[src/rtl/flip_logger_pkg.sv]
// flip_logger_pkg: shared FSM states, timestamp type and default parameters for flip_event_logger
package flip_logger_pkg;
  localparam int TS_WIDTH_DEF = 32;
  localparam int COUNT_WIDTH_DEF = 16;
  localparam int FIFO_DEPTH_DEF = 8;
  localparam int HOLDOFF_DEF = 4;
  typedef enum logic {ARMED, HOLD} state_t;
  typedef logic [TS_WIDTH_DEF-1:0] ts_t;
endpackage

[src/rtl/flip_event_logger_if.sv]
// flip_event_logger_if: valid/ready timestamp readout channel
interface flip_event_logger_if
  import flip_logger_pkg::*;
#(
  parameter int TS_WIDTH = TS_WIDTH_DEF
);
  logic                evt_valid;
  logic                evt_ready;
  logic [TS_WIDTH-1:0] evt_timestamp;
  modport master(output evt_valid, evt_timestamp, input evt_ready);
  modport slave(input evt_valid, evt_timestamp, output evt_ready);
endinterface

[src/rtl/flip_event_fifo.sv]
// flip_event_fifo: synchronous show-ahead FIFO with flush, pointers one bit wider than the address
module flip_event_fifo #(
  parameter int W = 32,
  parameter int D = 8
) (
  input  logic         clk,
  input  logic         rst,
  input  logic         push,
  input  logic         pop,
  input  logic         flush,
  input  logic [W-1:0] din,
  output logic [W-1:0] dout,
  output logic         full,
  output logic         empty
);
  localparam int AW = $clog2(D);
  logic [W-1:0] mem_q [D];
  logic [AW:0] wr_q, wr_d, rd_q, rd_d;
  always_comb begin
    wr_d = flush ? '0 : wr_q + (AW+1)'(push);
    rd_d = flush ? '0 : rd_q + (AW+1)'(pop);
  end
  always_ff @(posedge clk) begin
    if (rst) begin
      wr_q <= '0;
      rd_q <= '0;
    end else begin
      wr_q <= wr_d;
      rd_q <= rd_d;
    end
    if (push && !flush) mem_q[wr_q[AW-1:0]] <= din;
  end
  assign empty = wr_q == rd_q;
  assign full  = (wr_q[AW] != rd_q[AW]) && (wr_q[AW-1:0] == rd_q[AW-1:0]);
  assign dout  = empty ? '0 : mem_q[rd_q[AW-1:0]];
endmodule

[src/rtl/flip_event_logger.sv]
// flip_event_logger: timestamped error-edge logger with saturating count; hold-off FSM under FLIP_LOGGER_HOLDOFF_EN
module flip_event_logger
  import flip_logger_pkg::*;
#(
  parameter int TS_WIDTH = TS_WIDTH_DEF,
  parameter int COUNT_WIDTH = COUNT_WIDTH_DEF,
  parameter int FIFO_DEPTH = FIFO_DEPTH_DEF,
  parameter int HOLDOFF = HOLDOFF_DEF
) (
  input  logic                   clk,
  input  logic                   rst,
  input  logic                   error,
  input  logic                   clear,
  flip_event_logger_if.master    evt,
  output logic [COUNT_WIDTH-1:0] event_count,
  output logic                   overflow,
  output logic                   armed
);
  logic [TS_WIDTH-1:0] ts_q, ts_d, head;
  logic [COUNT_WIDTH-1:0] cnt_q, cnt_d;
  logic error_q, ovf_q, ovf_d, rise, accept, push, pop, full, empty;
  assign rise = error & ~error_q;
`ifdef FLIP_LOGGER_HOLDOFF_EN
  localparam int HW = $clog2(HOLDOFF) + 1;
  state_t state_q, state_d;
  logic [HW-1:0] hold_q, hold_d;
  always_comb begin
    accept  = state_q == ARMED && rise;
    state_d = state_q == ARMED ? (rise ? HOLD : ARMED) : (hold_q == '0 ? ARMED : HOLD);
    hold_d  = state_q == ARMED ? HW'(HOLDOFF - 1) : hold_q - 1'b1;
  end
  always_ff @(posedge clk) begin
    if (rst) begin
      state_q <= ARMED;
      hold_q  <= '0;
    end else begin
      state_q <= state_d;
      hold_q  <= hold_d;
    end
  end
  assign armed = state_q == ARMED;
`else
  logic unused_holdoff;
  assign unused_holdoff = |HOLDOFF;
  assign accept = rise;
  assign armed  = 1'b1;
`endif
  assign pop  = evt.evt_valid & evt.evt_ready;
  assign push = accept & ~clear & (~full | pop);
  always_comb begin
    ts_d  = ts_q + 1'b1;
    cnt_d = clear ? '0 : cnt_q + COUNT_WIDTH'(accept && !(&cnt_q));
    ovf_d = clear ? 1'b0 : ovf_q | (accept & full & ~pop);
  end
  always_ff @(posedge clk) begin
    if (rst) begin
      ts_q    <= '0;
      error_q <= 1'b0;
      cnt_q   <= '0;
      ovf_q   <= 1'b0;
    end else begin
      ts_q    <= ts_d;
      error_q <= error;
      cnt_q   <= cnt_d;
      ovf_q   <= ovf_d;
    end
  end
  flip_event_fifo #(.W(TS_WIDTH), .D(FIFO_DEPTH)) u_fifo (
    .clk(clk), .rst(rst), .push(push), .pop(pop), .flush(clear),
    .din(ts_q), .dout(head), .full(full), .empty(empty)
  );
  assign evt.evt_valid     = ~empty;
  assign evt.evt_timestamp = head;
  assign event_count       = cnt_q;
  assign overflow          = ovf_q;
endmodule

[src/flat_wrapper.sv]
// flat-port wrapper written by rule: the top's interface ports become plain ports
module flip_event_logger_flat import flip_logger_pkg::*;
#(
  parameter int TS_WIDTH = TS_WIDTH_DEF,
  parameter int COUNT_WIDTH = COUNT_WIDTH_DEF,
  parameter int FIFO_DEPTH = FIFO_DEPTH_DEF,
  parameter int HOLDOFF = HOLDOFF_DEF
)
  (clk, rst, error, clear, event_count, overflow, armed, evt_evt_valid, evt_evt_timestamp, evt_evt_ready);
  flip_event_logger_if #(.TS_WIDTH(TS_WIDTH)) evt_i ();
  input  logic clk;
  input  logic rst;
  input  logic error;
  input  logic clear;
  output logic [COUNT_WIDTH-1:0] event_count;
  output logic overflow;
  output logic armed;
  output wire logic [$bits(evt_i.evt_valid)-1:0] evt_evt_valid;
  output wire logic [$bits(evt_i.evt_timestamp)-1:0] evt_evt_timestamp;
  input wire logic [$bits(evt_i.evt_ready)-1:0] evt_evt_ready;
  assign evt_evt_valid = evt_i.evt_valid;
  assign evt_evt_timestamp = evt_i.evt_timestamp;
  assign evt_i.evt_ready = evt_evt_ready;
  flip_event_logger #(.TS_WIDTH(TS_WIDTH), .COUNT_WIDTH(COUNT_WIDTH), .FIFO_DEPTH(FIFO_DEPTH), .HOLDOFF(HOLDOFF)) u_core (.clk(clk), .rst(rst), .error(error), .clear(clear), .evt(evt_i), .event_count(event_count), .overflow(overflow), .armed(armed));
endmodule
[config.mk]
export PLATFORM = ihp-sg13g2
export DESIGN_NAME = flip_event_logger_flat
export DESIGN_NICKNAME = d
export VERILOG_FILES = /design/src/rtl/flip_logger_pkg.sv /design/src/rtl/flip_event_logger_if.sv /design/src/rtl/flip_event_fifo.sv /design/src/rtl/flip_event_logger.sv /design/src/flat_wrapper.sv
export SDC_FILE = /design/constraint.sdc
export NUM_CORES = 1
export LEC_CHECK = 0
export BUFFER_PORTS_ARGS = -buffer_cell sg13g2_buf_2
export CAP_MARGIN = 20
export CORE_ASPECT_RATIO = 1.75
export CORE_MARGIN = 20
export CORE_UTILIZATION = 65
export CTS_CLUSTER_DIAMETER = 60
export CTS_CLUSTER_SIZE = 8
export DETAILED_ROUTE_END_ITERATION = 10
export MAX_ROUTING_LAYER = Metal4
export PLACE_DENSITY = 0.83
export SLEW_MARGIN = 20
export SYNTH_ARGS = -nofsm -noshare
export SYNTH_HDL_FRONTEND = slang
export SYNTH_HIERARCHICAL = 1
export SYNTH_SLANG_ARGS = --single-unit
[constraint.sdc]
create_clock -name clk -period 3.15 [get_ports clk]
set_input_delay 0.63 -clock clk [delete_from_list [all_inputs] [get_ports clk]]
set_output_delay 0.63 -clock clk [all_outputs]
set_load 0.005 [all_outputs]
== Word-level counts from Yosys, hierarchy flattened ==
Memory sizes are Yosys's and may differ from the RTL's. A register that Yosys moved wholly into a read port is not among the register bits.
Index checks and enable logic that the tools add are counted.

* Register bits: 58
* RAM bits: 256
* Input bits: 5
* Memories kept: 1

{| class="wikitable"
|+ Memories
! memory !! words !! bits a word !! read ports !! clocked after Yosys merged registers in !! wr ports !! RTL line !! source
|-
| u_core.u_fifo.mem_q || 8 || 32 || 1 || 1 || 1 || flip_event_fifo.sv:17 || <nowiki>logic [W-1:0] mem_q [D];</nowiki>
|}

* $add $sub $neg: 4
* Equal/unequal tests: 3
* Mux-type cells: 4
* Bitwise operators: 13
* Reductions and logical operators: 7

{| class="wikitable"
|+ Operators with widths
! operator !! count
|-
| 32-bit by 1-bit adder with 32-bit output, second input constant || 1
|-
| 32-bit 2-to-1 mux || 1
|-
| 16-bit by 1-bit adder with 16-bit output || 1
|-
| 16-bit AND reduction || 1
|-
| 4-bit by 1-bit adder with 4-bit output || 2
|-
| 1-bit AND || 6
|-
| 1-bit NOT || 5
|-
| 4-bit == test || 1
|-
| 3-bit == test || 1
|-
| 1-bit logical AND || 3
|-
| 3-bit 2-to-1 mux || 1
|-
| 1-bit logical NOT || 2
|-
| 1-bit 2-to-1 mux || 2
|-
| 1-bit OR || 2
|-
| 2-bit OR reduction || 1
|-
| 1-bit != test || 1
|}

== Longest topological paths before layout ==
Gate-level depths: netlist (run 1).

* Word-level depth: 8
* Gate-level depth with buffers: 15
* Gate-level depth less buffers: 9

== By module ==
The synthesis (run 1) kept the hierarchy.

{| class="wikitable"
|+ By module, submodules not included
! module !! times used !! cells an instance !! area each (µm²) !! sequential area each (µm²)
|-
| flip_event_fifo || 1 || 848 || 22910.4 || 12933.0
|-
| flip_event_logger || 1 || 297 || 4984.2 || 2449.4
|}

== Worst setup path before layout (run 1) ==
Ideal clock, no wire load.

* Path type: register to register
* Start point: reg u_core.u_fifo.rd_q[0]
* End point: mem u_core.u_fifo.mem_q[0][10]
* Setup time: 0.122 ns
* Arrival time: 1.969 ns
* Setup slack: 1.059 ns
* Stages on the path, launching flop included: 16
* Buffers on the path: 6
* Period minus slack after synthesis: 2.091 ns
* Cells stage by stage: dfrbpq_1 buf_4 xnor2_1 nand4_1 buf_1 buf_1 inv_1 nor2b_1 nor2b_1 nor4_1 buf_4 nand2b_1 buf_4 nor4_2 buf_8 mux2_1

* Longest elaborated chain between the ends: 8
* Elaborated cells between the ends (all ways): 11
* Classes of those cells: eq/ne (2); mux (2); bitwise (5); reduce/logical (2)

{| class="wikitable"
|+ Ends and longest elaborated chain
! element !! RTL line !! source
|-
| start, declared || flip_event_fifo.sv:18 || <nowiki>logic [AW:0] wr_q, wr_d, rd_q, rd_d;</nowiki>
|-
| start signal, assigned || flip_event_fifo.sv:29 || <nowiki>rd_q <= rd_d;</nowiki>
|-
| 4-bit == test || flip_event_fifo.sv:33 || <nowiki>assign empty = wr_q == rd_q;</nowiki>
|-
| via u_core.empty || flip_event_logger.sv:21 || <nowiki>logic error_q, ovf_q, ovf_d, rise, accept, push, pop, full, empty;</nowiki>
|-
| 1-bit NOT || flip_event_logger.sv:72 || <nowiki>assign evt.evt_valid = ~empty;</nowiki>
|-
| 1-bit AND || flip_event_logger.sv:48 || <nowiki>assign pop = evt.evt_valid & evt.evt_ready;</nowiki>
|-
| via u_core.pop || flip_event_logger.sv:21 ||
|-
| 1-bit OR || flip_event_logger.sv:49 || <nowiki>assign push = accept & ~clear & (~full | pop);</nowiki>
|-
| 1-bit AND || flip_event_logger.sv:49 ||
|-
| via u_core.push || flip_event_logger.sv:21 ||
|-
| 1-bit logical AND || flip_event_fifo.sv:31 || <nowiki>if (push && !flush) mem_q[wr_q[AW-1:0]] <= din;</nowiki>
|-
| 1-bit 2-to-1 mux || flip_event_fifo.sv:31 ||
|-
| 1-bit 2-to-1 mux (not written as such) || flip_event_fifo.sv:31 ||
|-
| end, declared || flip_event_fifo.sv:17 ||
|}

The timed path passes the listed nets, and every way through them passes these cells.

== Final worst setup path (run 1) ==
* Start point: reg u_core.u_fifo.rd_q[1]
* End point: mem u_core.u_fifo.mem_q[1][17]

Same word-level chain as after synthesis.

==> results.sh, run 1 <==
export IMPL_outcome="complete, no violations"
export IMPL_synth_seq_cells=314
export IMPL_synth_common_cells="407 x mux2_1, 314 x dfrbpq_1, 54 x buf_1, 54 x nor2_1, 41 x and2_1"
export IMPL_max_clock_freq_ghz=0.3449
export IMPL_top_layer_used="Metal4"
export IMPL_fin_skew_ps=8.149
export IMPL_grt_max_degree=9
export IMPL_hp_class="register to register"
export IMPL_gp_congestion=0.6157
export IMPL_die_w_microns=196.6
export IMPL_clockBufferDepth=3
export IMPL_cts_setup_buffers=0
export IMPL_synth_distinct_cells=35
export IMPL_clk_latency_ps=310
export IMPL_worstPathArrival_ps=3090
export IMPL_synthFlopType="dfrbpq_1"
export IMPL_synth_top_area_share_pct=55.15
export IMPL_cts_hold_buf=0
export IMPL_finalCriticalPeriod_ps=2899
export IMPL_ys_seq_area_share_pct=55.15
export IMPL_dr_wl_metal3_mm=17.24
export IMPL_cts_sinks=314
export IMPL_layout_drive_gt1_share_pct=8.053
export IMPL_rsz0062_at_grt="no"
export IMPL_end_kind="register"
export IMPL_path_class="register to register"
export IMPL_numCtsBuffers=49
export IMPL_die_y_microns=314.0
export IMPL_grt_pass1_wl_mm=71.09
export IMPL_cts_resized=0
export IMPL_ios=56
export IMPL_drc=0
export IMPL_wl_metal2_mm=26.67
export IMPL_setup_worst_path_start_class="register"
export IMPL_maxCapViolations=0
export IMPL_gr_usage_all_layers_pct=13.62
export IMPL_cts_tree="built"
export IMPL_dr_pass1_iters=4
export IMPL_numPlacedInstances=1527
export IMPL_nWellTaps=0
export IMPL_wl_per_cell_microns=28.48
export IMPL_port_buffers=54
export IMPL_area_growth_pct=16.37
export IMPL_nets=1583
export IMPL_netlist_area_sq_mm=0.02789
export IMPL_regArea_sq_mm=0.01538
export IMPL_antenna_found_initial=0
export IMPL_drt_first_iter_violations=427
export IMPL_crit_fanout=8
export IMPL_metal4_length_mm=1.001
export IMPL_finalCritPeriodShare_pct=92.04
export IMPL_r2r_setup_slack_ps=250
export IMPL_setup_tns_ps=0
export IMPL_multi_input_area_sq_mm=0.01124
export IMPL_drtAntennaViolNets=0
export IMPL_hpwl_mm=33.47
export IMPL_fin_total_pwr_mw=8.771
export IMPL_diodes=0
export IMPL_grt_pass1_vias=9983
export IMPL_netlist_instances=1145
export IMPL_synthTopCellsByArea="dfrbpq_1 55%, mux2_1 26%, mux4_1 4.4%"
export IMPL_drt_wl_total_mm=44.92
export IMPL_power_density_mw_per_mm2=270.2
export IMPL_vdd_ir_drop_worst_mv=3.065
export IMPL_hold_viol=0
export IMPL_setup_violations=0
export IMPL_tightest_slew_ps=502.3
export IMPL_start_util_pct=66.63
export IMPL_critPathRequiredTime_ps=3340
export IMPL_gr_total_overflow=0
export IMPL_cts_htree_levels=3
export IMPL_drv_fanout=0
export IMPL_yosysWarnings=5
export IMPL_drv_slew=0
export IMPL_slew_limit_headroom_pct=79.97
export IMPL_num_rows=71
export IMPL_die_area_sq_mm=0.06174
export IMPL_vias_per_cell=5.850
export IMPL_core_area_sq_mm=0.04187
export IMPL_fillCellCount=1614
export IMPL_final_cells=1577
export IMPL_num_vias=9225
export IMPL_synth_most_common_cell="mux2_1"
export IMPL_power_leakage_nw=797.8
export IMPL_syn_area_per_cell_sq_um=24.36
export IMPL_cts_clk_slew_worst_paths_ps=30
export IMPL_cts_root_buf="buf_8"
export IMPL_yosys_area_top_type="dfrbpq_1"
kinds of logic after synthesis:
logic type / Yosys count / synth area share, %
AO/OA/AOI/OAI: 23 / 0.7610
AND/OR/NAND/NOR: 222 / 7.539
other: 2 / 0.05204
multiplexers: 439 / 30.84
flip-flops: 314 / 55.15
XOR/XNOR: 22 / 1.145
buffers and inverters: 123 / 4.514
sequential cells by signal, summed over array words and instances, names as in the netlist:
register             flops
u_core/ts_q             32
u_core/error_q           1
u_core/u_fifo/mem_q    256
u_core/event_count      16
u_core/u_fifo/wr_q       4
u_core/u_fifo/rd_q       4
u_core/overflow          1
worst paths after layout:
kind	start	end	cells past startpoint
worst min-delay path	u_core/overflow	u_core/overflow	2
worst max register to register	u_core/u_fifo/rd_q[1]	u_core/u_fifo/mem_q[1][17]	10
worst min register to register	u_core/overflow	u_core/overflow	2
worst max-delay path	u_core/u_fifo/rd_q[1]	u_core/u_fifo/mem_q[1][17]	10
where the power goes:
part	internal, mW	switching [mW]
combinational	0.0434	0.0877
clock	2.09	1.11
sequential	5.42	0.00839
total	7.56	1.21
worst max-delay path: stages, from the launching register on:
cell and delay (ps):
dfrbpq_1 350, xnor2_1 160, nand4_1 90, inv_1 80, nor2b_1 220, nor2b_1 90, nor4_1 360, nand3b_1 370
nor3_2 490, buf_1 350, mux2_1 230
layer usage:
metal	vias up	GRT usage [%]
Metal5	-	-
Metal4	0	0.04299
Metal3	155	13.41
Metal2	4190	27.46
Metal1	4880	-
layout by cell type (no fill, tap or decap), types with 8 or more instances in the layout:
cell,netlist,layout
a21oi_1,12,12
and2_1,41,41
buf_1,54,115
buf_16,0,41
buf_2,28,60
buf_8,18,9
dfrbpq_1,314,314
inv_1,16,16
mux2_1,407,407
mux4_1,32,32
nand2_1,21,21
nand3_1,13,13
nand4_1,10,10
nor2_1,54,54
nor2b_1,17,17
nor3_1,17,17
nor4_1,8,8
o21ai_1,10,10
tiehi,2,315
xnor2_1,11,11
xor2_1,11,11
area by class of cell:
type                    instances  area share, %
inverters                      16         0.2683
multi-input cells             706          34.62
flip-flops and latches        314          47.39
clock buffers                  50          6.383
tie cells                     315          7.043
repair buffers                176          4.293
per-stage QoR:
step	setup WS [ps]	utilization, %	instance area, sq um	hold slack [ps]
6_report	250.9	77.53	32460	306.3
5_1_grt	29.60	77.53	32460	322.8
4_1_cts	251.3	77.53	32460	308.1
3_5_place_dp	273.6	72.58	30390	301.8
3_3_place_gp	325.1	72.58	30390	300.6
2_1_floorplan	1059	-	30170	269.3
Note: power is estimated with default switching activity, not from simulation.
==> run 2, diff against run 1 <==
--- a/config.mk
+++ b/config.mk
@@ -9,12 +9,12 @@
 export CAP_MARGIN = 20
 export CORE_ASPECT_RATIO = 1.75
 export CORE_MARGIN = 20
-export CORE_UTILIZATION = 65
+export CORE_UTILIZATION = 61
 export CTS_CLUSTER_DIAMETER = 60
 export CTS_CLUSTER_SIZE = 8
 export DETAILED_ROUTE_END_ITERATION = 10
 export MAX_ROUTING_LAYER = Metal4
-export PLACE_DENSITY = 0.83
+export PLACE_DENSITY = 0.78
 export SLEW_MARGIN = 20
 export SYNTH_ARGS = -nofsm -noshare
 export SYNTH_HDL_FRONTEND = slang
==> constraint.sdc (replaced) <==
create_clock -name clk -period 3.1 [get_ports clk]
set_input_delay 0.62 -clock clk [delete_from_list [all_inputs] [get_ports clk]]
set_output_delay 0.62 -clock clk [all_outputs]
set_load 0.005 [all_outputs]
==> run 2 against run 1 <==
- sequential cell count did not move
- largest cell class unchanged
- critical path depth shrank 1
- global-route usage decreased by 1.1 points
- highest routed layer unchanged
- sequential share of layout area down 0.34 points
- sequential power rose by 2%
==> results.sh, run 2 (synthesized netlist as in run 1, its figures left out) <==
export IMPL_rsz0062_at_grt="no"
export IMPL_cts_setup_buffers=0
export IMPL_drv_slew=0
export IMPL_area_growth_pct=17.20
export IMPL_die_y_microns=322.9
export IMPL_vias_per_cell=5.736
export IMPL_hpwl_mm=32.33
export IMPL_cts_resized=0
export IMPL_setup_worst_path_start_class="register"
export IMPL_setup_tns_ps=0
export IMPL_drtAntennaViolNets=0
export IMPL_fin_skew_ps=6.169
export IMPL_num_vias=9057
export IMPL_numCtsBuffers=49
export IMPL_tightest_slew_ps=520.5
export IMPL_cts_hold_buf=0
export IMPL_cts_clk_slew_worst_paths_ps=20
export IMPL_cts_tree="built"
export IMPL_hold_viol=0
export IMPL_port_buffers=54
export IMPL_die_w_microns=201.7
export IMPL_nWellTaps=0
export IMPL_wl_per_cell_microns=27.76
export IMPL_maxCapViolations=0
export IMPL_gp_congestion=0.6158
export IMPL_num_rows=74
export IMPL_pre_cts_slack_ps=257.8
export IMPL_layout_drive_gt1_share_pct=8.296
export IMPL_dr_pass1_iters=4
export IMPL_drv_fanout=0
export IMPL_finalCriticalPeriod_ps=2804
export IMPL_drt_first_iter_violations=428
export IMPL_diodes=0
export IMPL_drc=0
export IMPL_max_clock_freq_ghz=0.3567
export IMPL_grt_pass1_vias=9718
export IMPL_gr_total_overflow=0
export IMPL_cts_root_buf="buf_16"
export IMPL_post_route_util_pct=72.47
export IMPL_final_cell_mix="407 x mux2_1, 315 x tiehi, 314 x dfrbpq_1"
export IMPL_largest_reg_flops=256
export IMPL_start_util_pct=61.83
export IMPL_finalWorstSetupSlack_ps=296.5
export IMPL_grt_pass1_wl_mm=68.41
export IMPL_hp_class="register to register"
export IMPL_end_kind="output port"
export IMPL_grt_max_degree=9
export IMPL_core_area_sq_mm=0.04511
export IMPL_clk_latency_ps=270
export IMPL_worstPathArrival_ps=2180
export IMPL_r2r_setup_slack_ps=350
export IMPL_final_common_cell="mux2_1"
export IMPL_crit_fanout=8
export IMPL_antenna_found_initial=0
export IMPL_path_class="register to output port"
export IMPL_power_density_mw_per_mm2=280.4
export IMPL_clockBufferDepth=3
export IMPL_nets=1585
export IMPL_outcome="complete, no violations"
export IMPL_power_leakage_nw=990.3
export IMPL_die_area_sq_mm=0.06511
export IMPL_finalCritPeriodShare_pct=90.44
export IMPL_setup_violations=0
export IMPL_cts_sinks=314
export IMPL_critPathRequiredTime_ps=2480
export IMPL_ios=56
export IMPL_vdd_ir_drop_worst_mv=4.000
export IMPL_gr_usage_all_layers_pct=12.54
export IMPL_fin_total_pwr_mw=9.166
export IMPL_cts_htree_levels=3
export IMPL_slew_limit_headroom_pct=79.24
export IMPL_drt_wl_total_mm=43.83
[run 2: cell types whose count changed in the layout (fill, tap and decap cells not counted)]
cell    delta
buf_16     +9
buf_8      -8
buf_2      +3
buf_1      -2
[run 2: stage by stage]
stage	area, sq um	std cells	hold WS [ps]
floorplan	30170	1458	269.3
global placement	30420	1529	305.4
detailed placement	30420	1529	292.2
CTS	32690	1579	300.9
global route	32690	1579	320.3
finish	32690	1579	299.2
[run 2: power breakdown]
group | switching, mW | internal (mW) | total (mW)
Sequential | 0.00904 | 5.51 | 5.52
Clock | 1.16 | 2.35 | 3.51
Combinational | 0.0916 | 0.0440 | 0.136
[run 2: area by class of cell]
type                       count  area [sq um]
sequential                   314         15380
fill                        1872         12420
multi-input combinational    706         11240
tie                          315          2286
clock buffer                  50          2268
timing repair buffer         178          1430
inverter                      16         87.09
[run 2: worst max-delay path, cell delays in order (launching register included)]
cell and delay (ps):
dfrbpq_1 270, buf_1 210, buf_1 230, buf_1 170, buf_1 200, buf_1 260, mux2_1 220, mux4_1 200
and2_1 80, buf_2 70
[run 2: path summary, 6_finish.rpt]
path,to,cells after the start,from
max,evt_evt_timestamp[18],9,u_core/u_fifo/rd_q[2]
min,u_core/overflow,2,u_core/overflow
max reg2reg,u_core/u_fifo/mem_q[1][6],10,u_core/u_fifo/rd_q[0]
min reg2reg,u_core/overflow,2,u_core/overflow
[run 2: metal layers]
layer	wire, microns	share of wire (%)	track usage (%)
Metal2	25790	59	25.15
Metal3	17110	39	12.45
Metal4	936	2.1	0.03433
Metal5	0	0	-
==> run 3, diff against run 2 <==
--- a/config.mk
+++ b/config.mk
@@ -7,14 +7,16 @@
 export LEC_CHECK = 0
 export BUFFER_PORTS_ARGS = -buffer_cell sg13g2_buf_2
 export CAP_MARGIN = 20
+export CELL_PAD_IN_SITES_DETAIL_PLACEMENT = 2
+export CELL_PAD_IN_SITES_GLOBAL_PLACEMENT = 2
 export CORE_ASPECT_RATIO = 1.75
 export CORE_MARGIN = 20
-export CORE_UTILIZATION = 61
+export CORE_UTILIZATION = 46
 export CTS_CLUSTER_DIAMETER = 60
 export CTS_CLUSTER_SIZE = 8
 export DETAILED_ROUTE_END_ITERATION = 10
 export MAX_ROUTING_LAYER = Metal4
-export PLACE_DENSITY = 0.78
+export PLACE_DENSITY = 0.77
 export SLEW_MARGIN = 20
 export SYNTH_ARGS = -nofsm -noshare
 export SYNTH_HDL_FRONTEND = slang
==> run 3 against run 2 <==
- combinational power about the same
- sequential cell count did not move
- wire length up 21%
- cell area barely moved
- die area increased by 27%
- non-clock buffer count is 1 higher
- core utilization is 18 points lower
- hold slack gained 15 ps
- sequential power barely moved
- sequential share of layout area hardly changed
- clock power is essentially flat
- via count rose by 1.3%
- largest cell class unchanged
- highest routed layer unchanged
==> results.sh, run 3 (synthesized netlist as in run 1, its figures left out) <==
export IMPL_outcome="complete, no violations"
export IMPL_setup_tns_ps=0
export IMPL_min_path_cells=1
export IMPL_num_vias=9176
export IMPL_cts_resized=0
export IMPL_numCtsBuffers=49
export IMPL_num_rows=85
export IMPL_cts_htree_levels=3
export IMPL_finalCritPeriodShare_pct=88.77
export IMPL_grt_pass1_wl_mm=81.32
export IMPL_final_cells=1582
export IMPL_final_cell_mix="407 x mux2_1, 315 x tiehi, 314 x dfrbpq_1"
export IMPL_gr_usage_all_layers_pct=11.99
export IMPL_setup_worst_path_start_class="register"
export IMPL_nWellTaps=0
export IMPL_die_y_microns=365.8
export IMPL_slew_limit_headroom_pct=79.35
export IMPL_cts_tree="built"
export IMPL_drtAntennaViolNets=0
export IMPL_dr_wl_metal3_mm=20.03
export IMPL_hp_class="register to register"
export IMPL_fin_skew_ps=4.002
export IMPL_ios=56
export IMPL_tightest_slew_ps=517.7
export IMPL_hpwl_mm=39.53
export IMPL_hold_viol=0
export IMPL_die_w_microns=226.2
export IMPL_cts_hold_buf=0
export IMPL_core_area_sq_mm=0.05968
export IMPL_vias_per_cell=5.800
export IMPL_power_leakage_nw=1844
export IMPL_cts_clk_slew_worst_paths_ps=20
export IMPL_cts_root_buf="buf_16"
export IMPL_rsz0062_at_grt="no"
export IMPL_finalCriticalPeriod_ps=2752
export IMPL_r2r_cells=13
export IMPL_gp_congestion=0.6020
export IMPL_end_kind="output port"
export IMPL_largest_reg_flops=256
export IMPL_critPathRequiredTime_ps=2480
export IMPL_layout_drive_gt1_share_pct=8.850
export IMPL_wl_per_cell_microns=33.56
export IMPL_port_buffers=54
export IMPL_setup_violations=0
export IMPL_power_density_mw_per_mm2=281.3
export IMPL_maxCapViolations=0
export IMPL_path_class="register to output port"
export IMPL_max_clock_freq_ghz=0.3634
export IMPL_start_util_pct=46.74
export IMPL_wl_metal2_mm=32.77
export IMPL_die_area_sq_mm=0.08272
export IMPL_final_common_cell="mux2_1"
export IMPL_worstPathArrival_ps=2130
export IMPL_dr_pass1_iters=4
export IMPL_gr_total_overflow=0
export IMPL_drv_slew=0
export IMPL_grt_max_degree=9
export IMPL_metal4_length_microns=290
export IMPL_vdd_ir_drop_worst_mv=4.705
export IMPL_clockBufferDepth=3
export IMPL_drv_fanout=0
export IMPL_nets=1586
export IMPL_drc=0
export IMPL_post_route_util_pct=54.76
export IMPL_clk_latency_ps=270
export IMPL_crit_fanout=8
export IMPL_drt_wl_total_mm=53.10
export IMPL_cts_sinks=314
export IMPL_drt_first_iter_violations=362
export IMPL_holdWs_ps=313.9
export IMPL_antenna_found_initial=0
export IMPL_cts_setup_buffers=0
export IMPL_area_growth_pct=17.17
export IMPL_diodes=0
export IMPL_numPlacedInstances=1530
export IMPL_grt_pass1_vias=10458
run 3: changes by cell type in the layout (fill, tap and decap cells not counted), sizes merged:
cell,change
buf,+1
inv,+2
run 3: through the flow:
stage / power (mW) / setup WS [ps] / area (sq um)
4_1_cts: 9.226 / 275.8 / 32680
6_report: 9.193 / 348.1 / 32680
3_5_place_dp: 5.696 / 425.4 / 30430
5_1_grt: 9.392 / 150.9 / 32680
2_1_floorplan: 5.669 / 1009 / 30170
3_3_place_gp: 5.693 / 467.1 / 30430
run 3: per-layer routing:
metal | up-vias | share of wire, % | global-route usage (%)
Metal1 | 4921 | - | -
Metal2 | 4217 | 62 | 24.52
Metal3 | 38 | 38 | 11.54
Metal4 | 0 | 0.55 | 0.01592
Metal5 | - | 0 | -
run 3: power by group:
group	switching, mW	internal [mW]
logic	0.0949	0.0442
registers	0.00891	5.51
clock network	1.21	2.33
run 3: cell type report:
cell class / instances / area, sq um
clock buffers: 50 / 2246
clock inverters: 2 / 12.70
fillers: 3361 / 27000
inverters: 16 / 87.09
multi-input cells: 706 / 11240
flip-flops and latches: 314 / 15380
tie cells: 315 / 2286
repair buffers: 179 / 1432
run 3: worst max-delay path: stages, from the launching register on:
cell and delay [ps]:
dfrbpq_1 240, buf_1 200, buf_1 260, buf_1 260
buf_1 290, mux2_1 230, mux4_1 210, and2_1 90
buf_2 80
run 3: final timing paths:
check                        startpoint                         end  slack (ps)
min reg2reg  u_core/u_fifo/mem_q[0][19]  u_core/u_fifo/mem_q[0][19]         310
min          u_core/u_fifo/mem_q[0][19]  u_core/u_fifo/mem_q[0][19]         310
max               u_core/u_fifo/rd_q[2]       evt_evt_timestamp[24]         350
max reg2reg       u_core/u_fifo/wr_q[2]  u_core/u_fifo/mem_q[0][16]         480
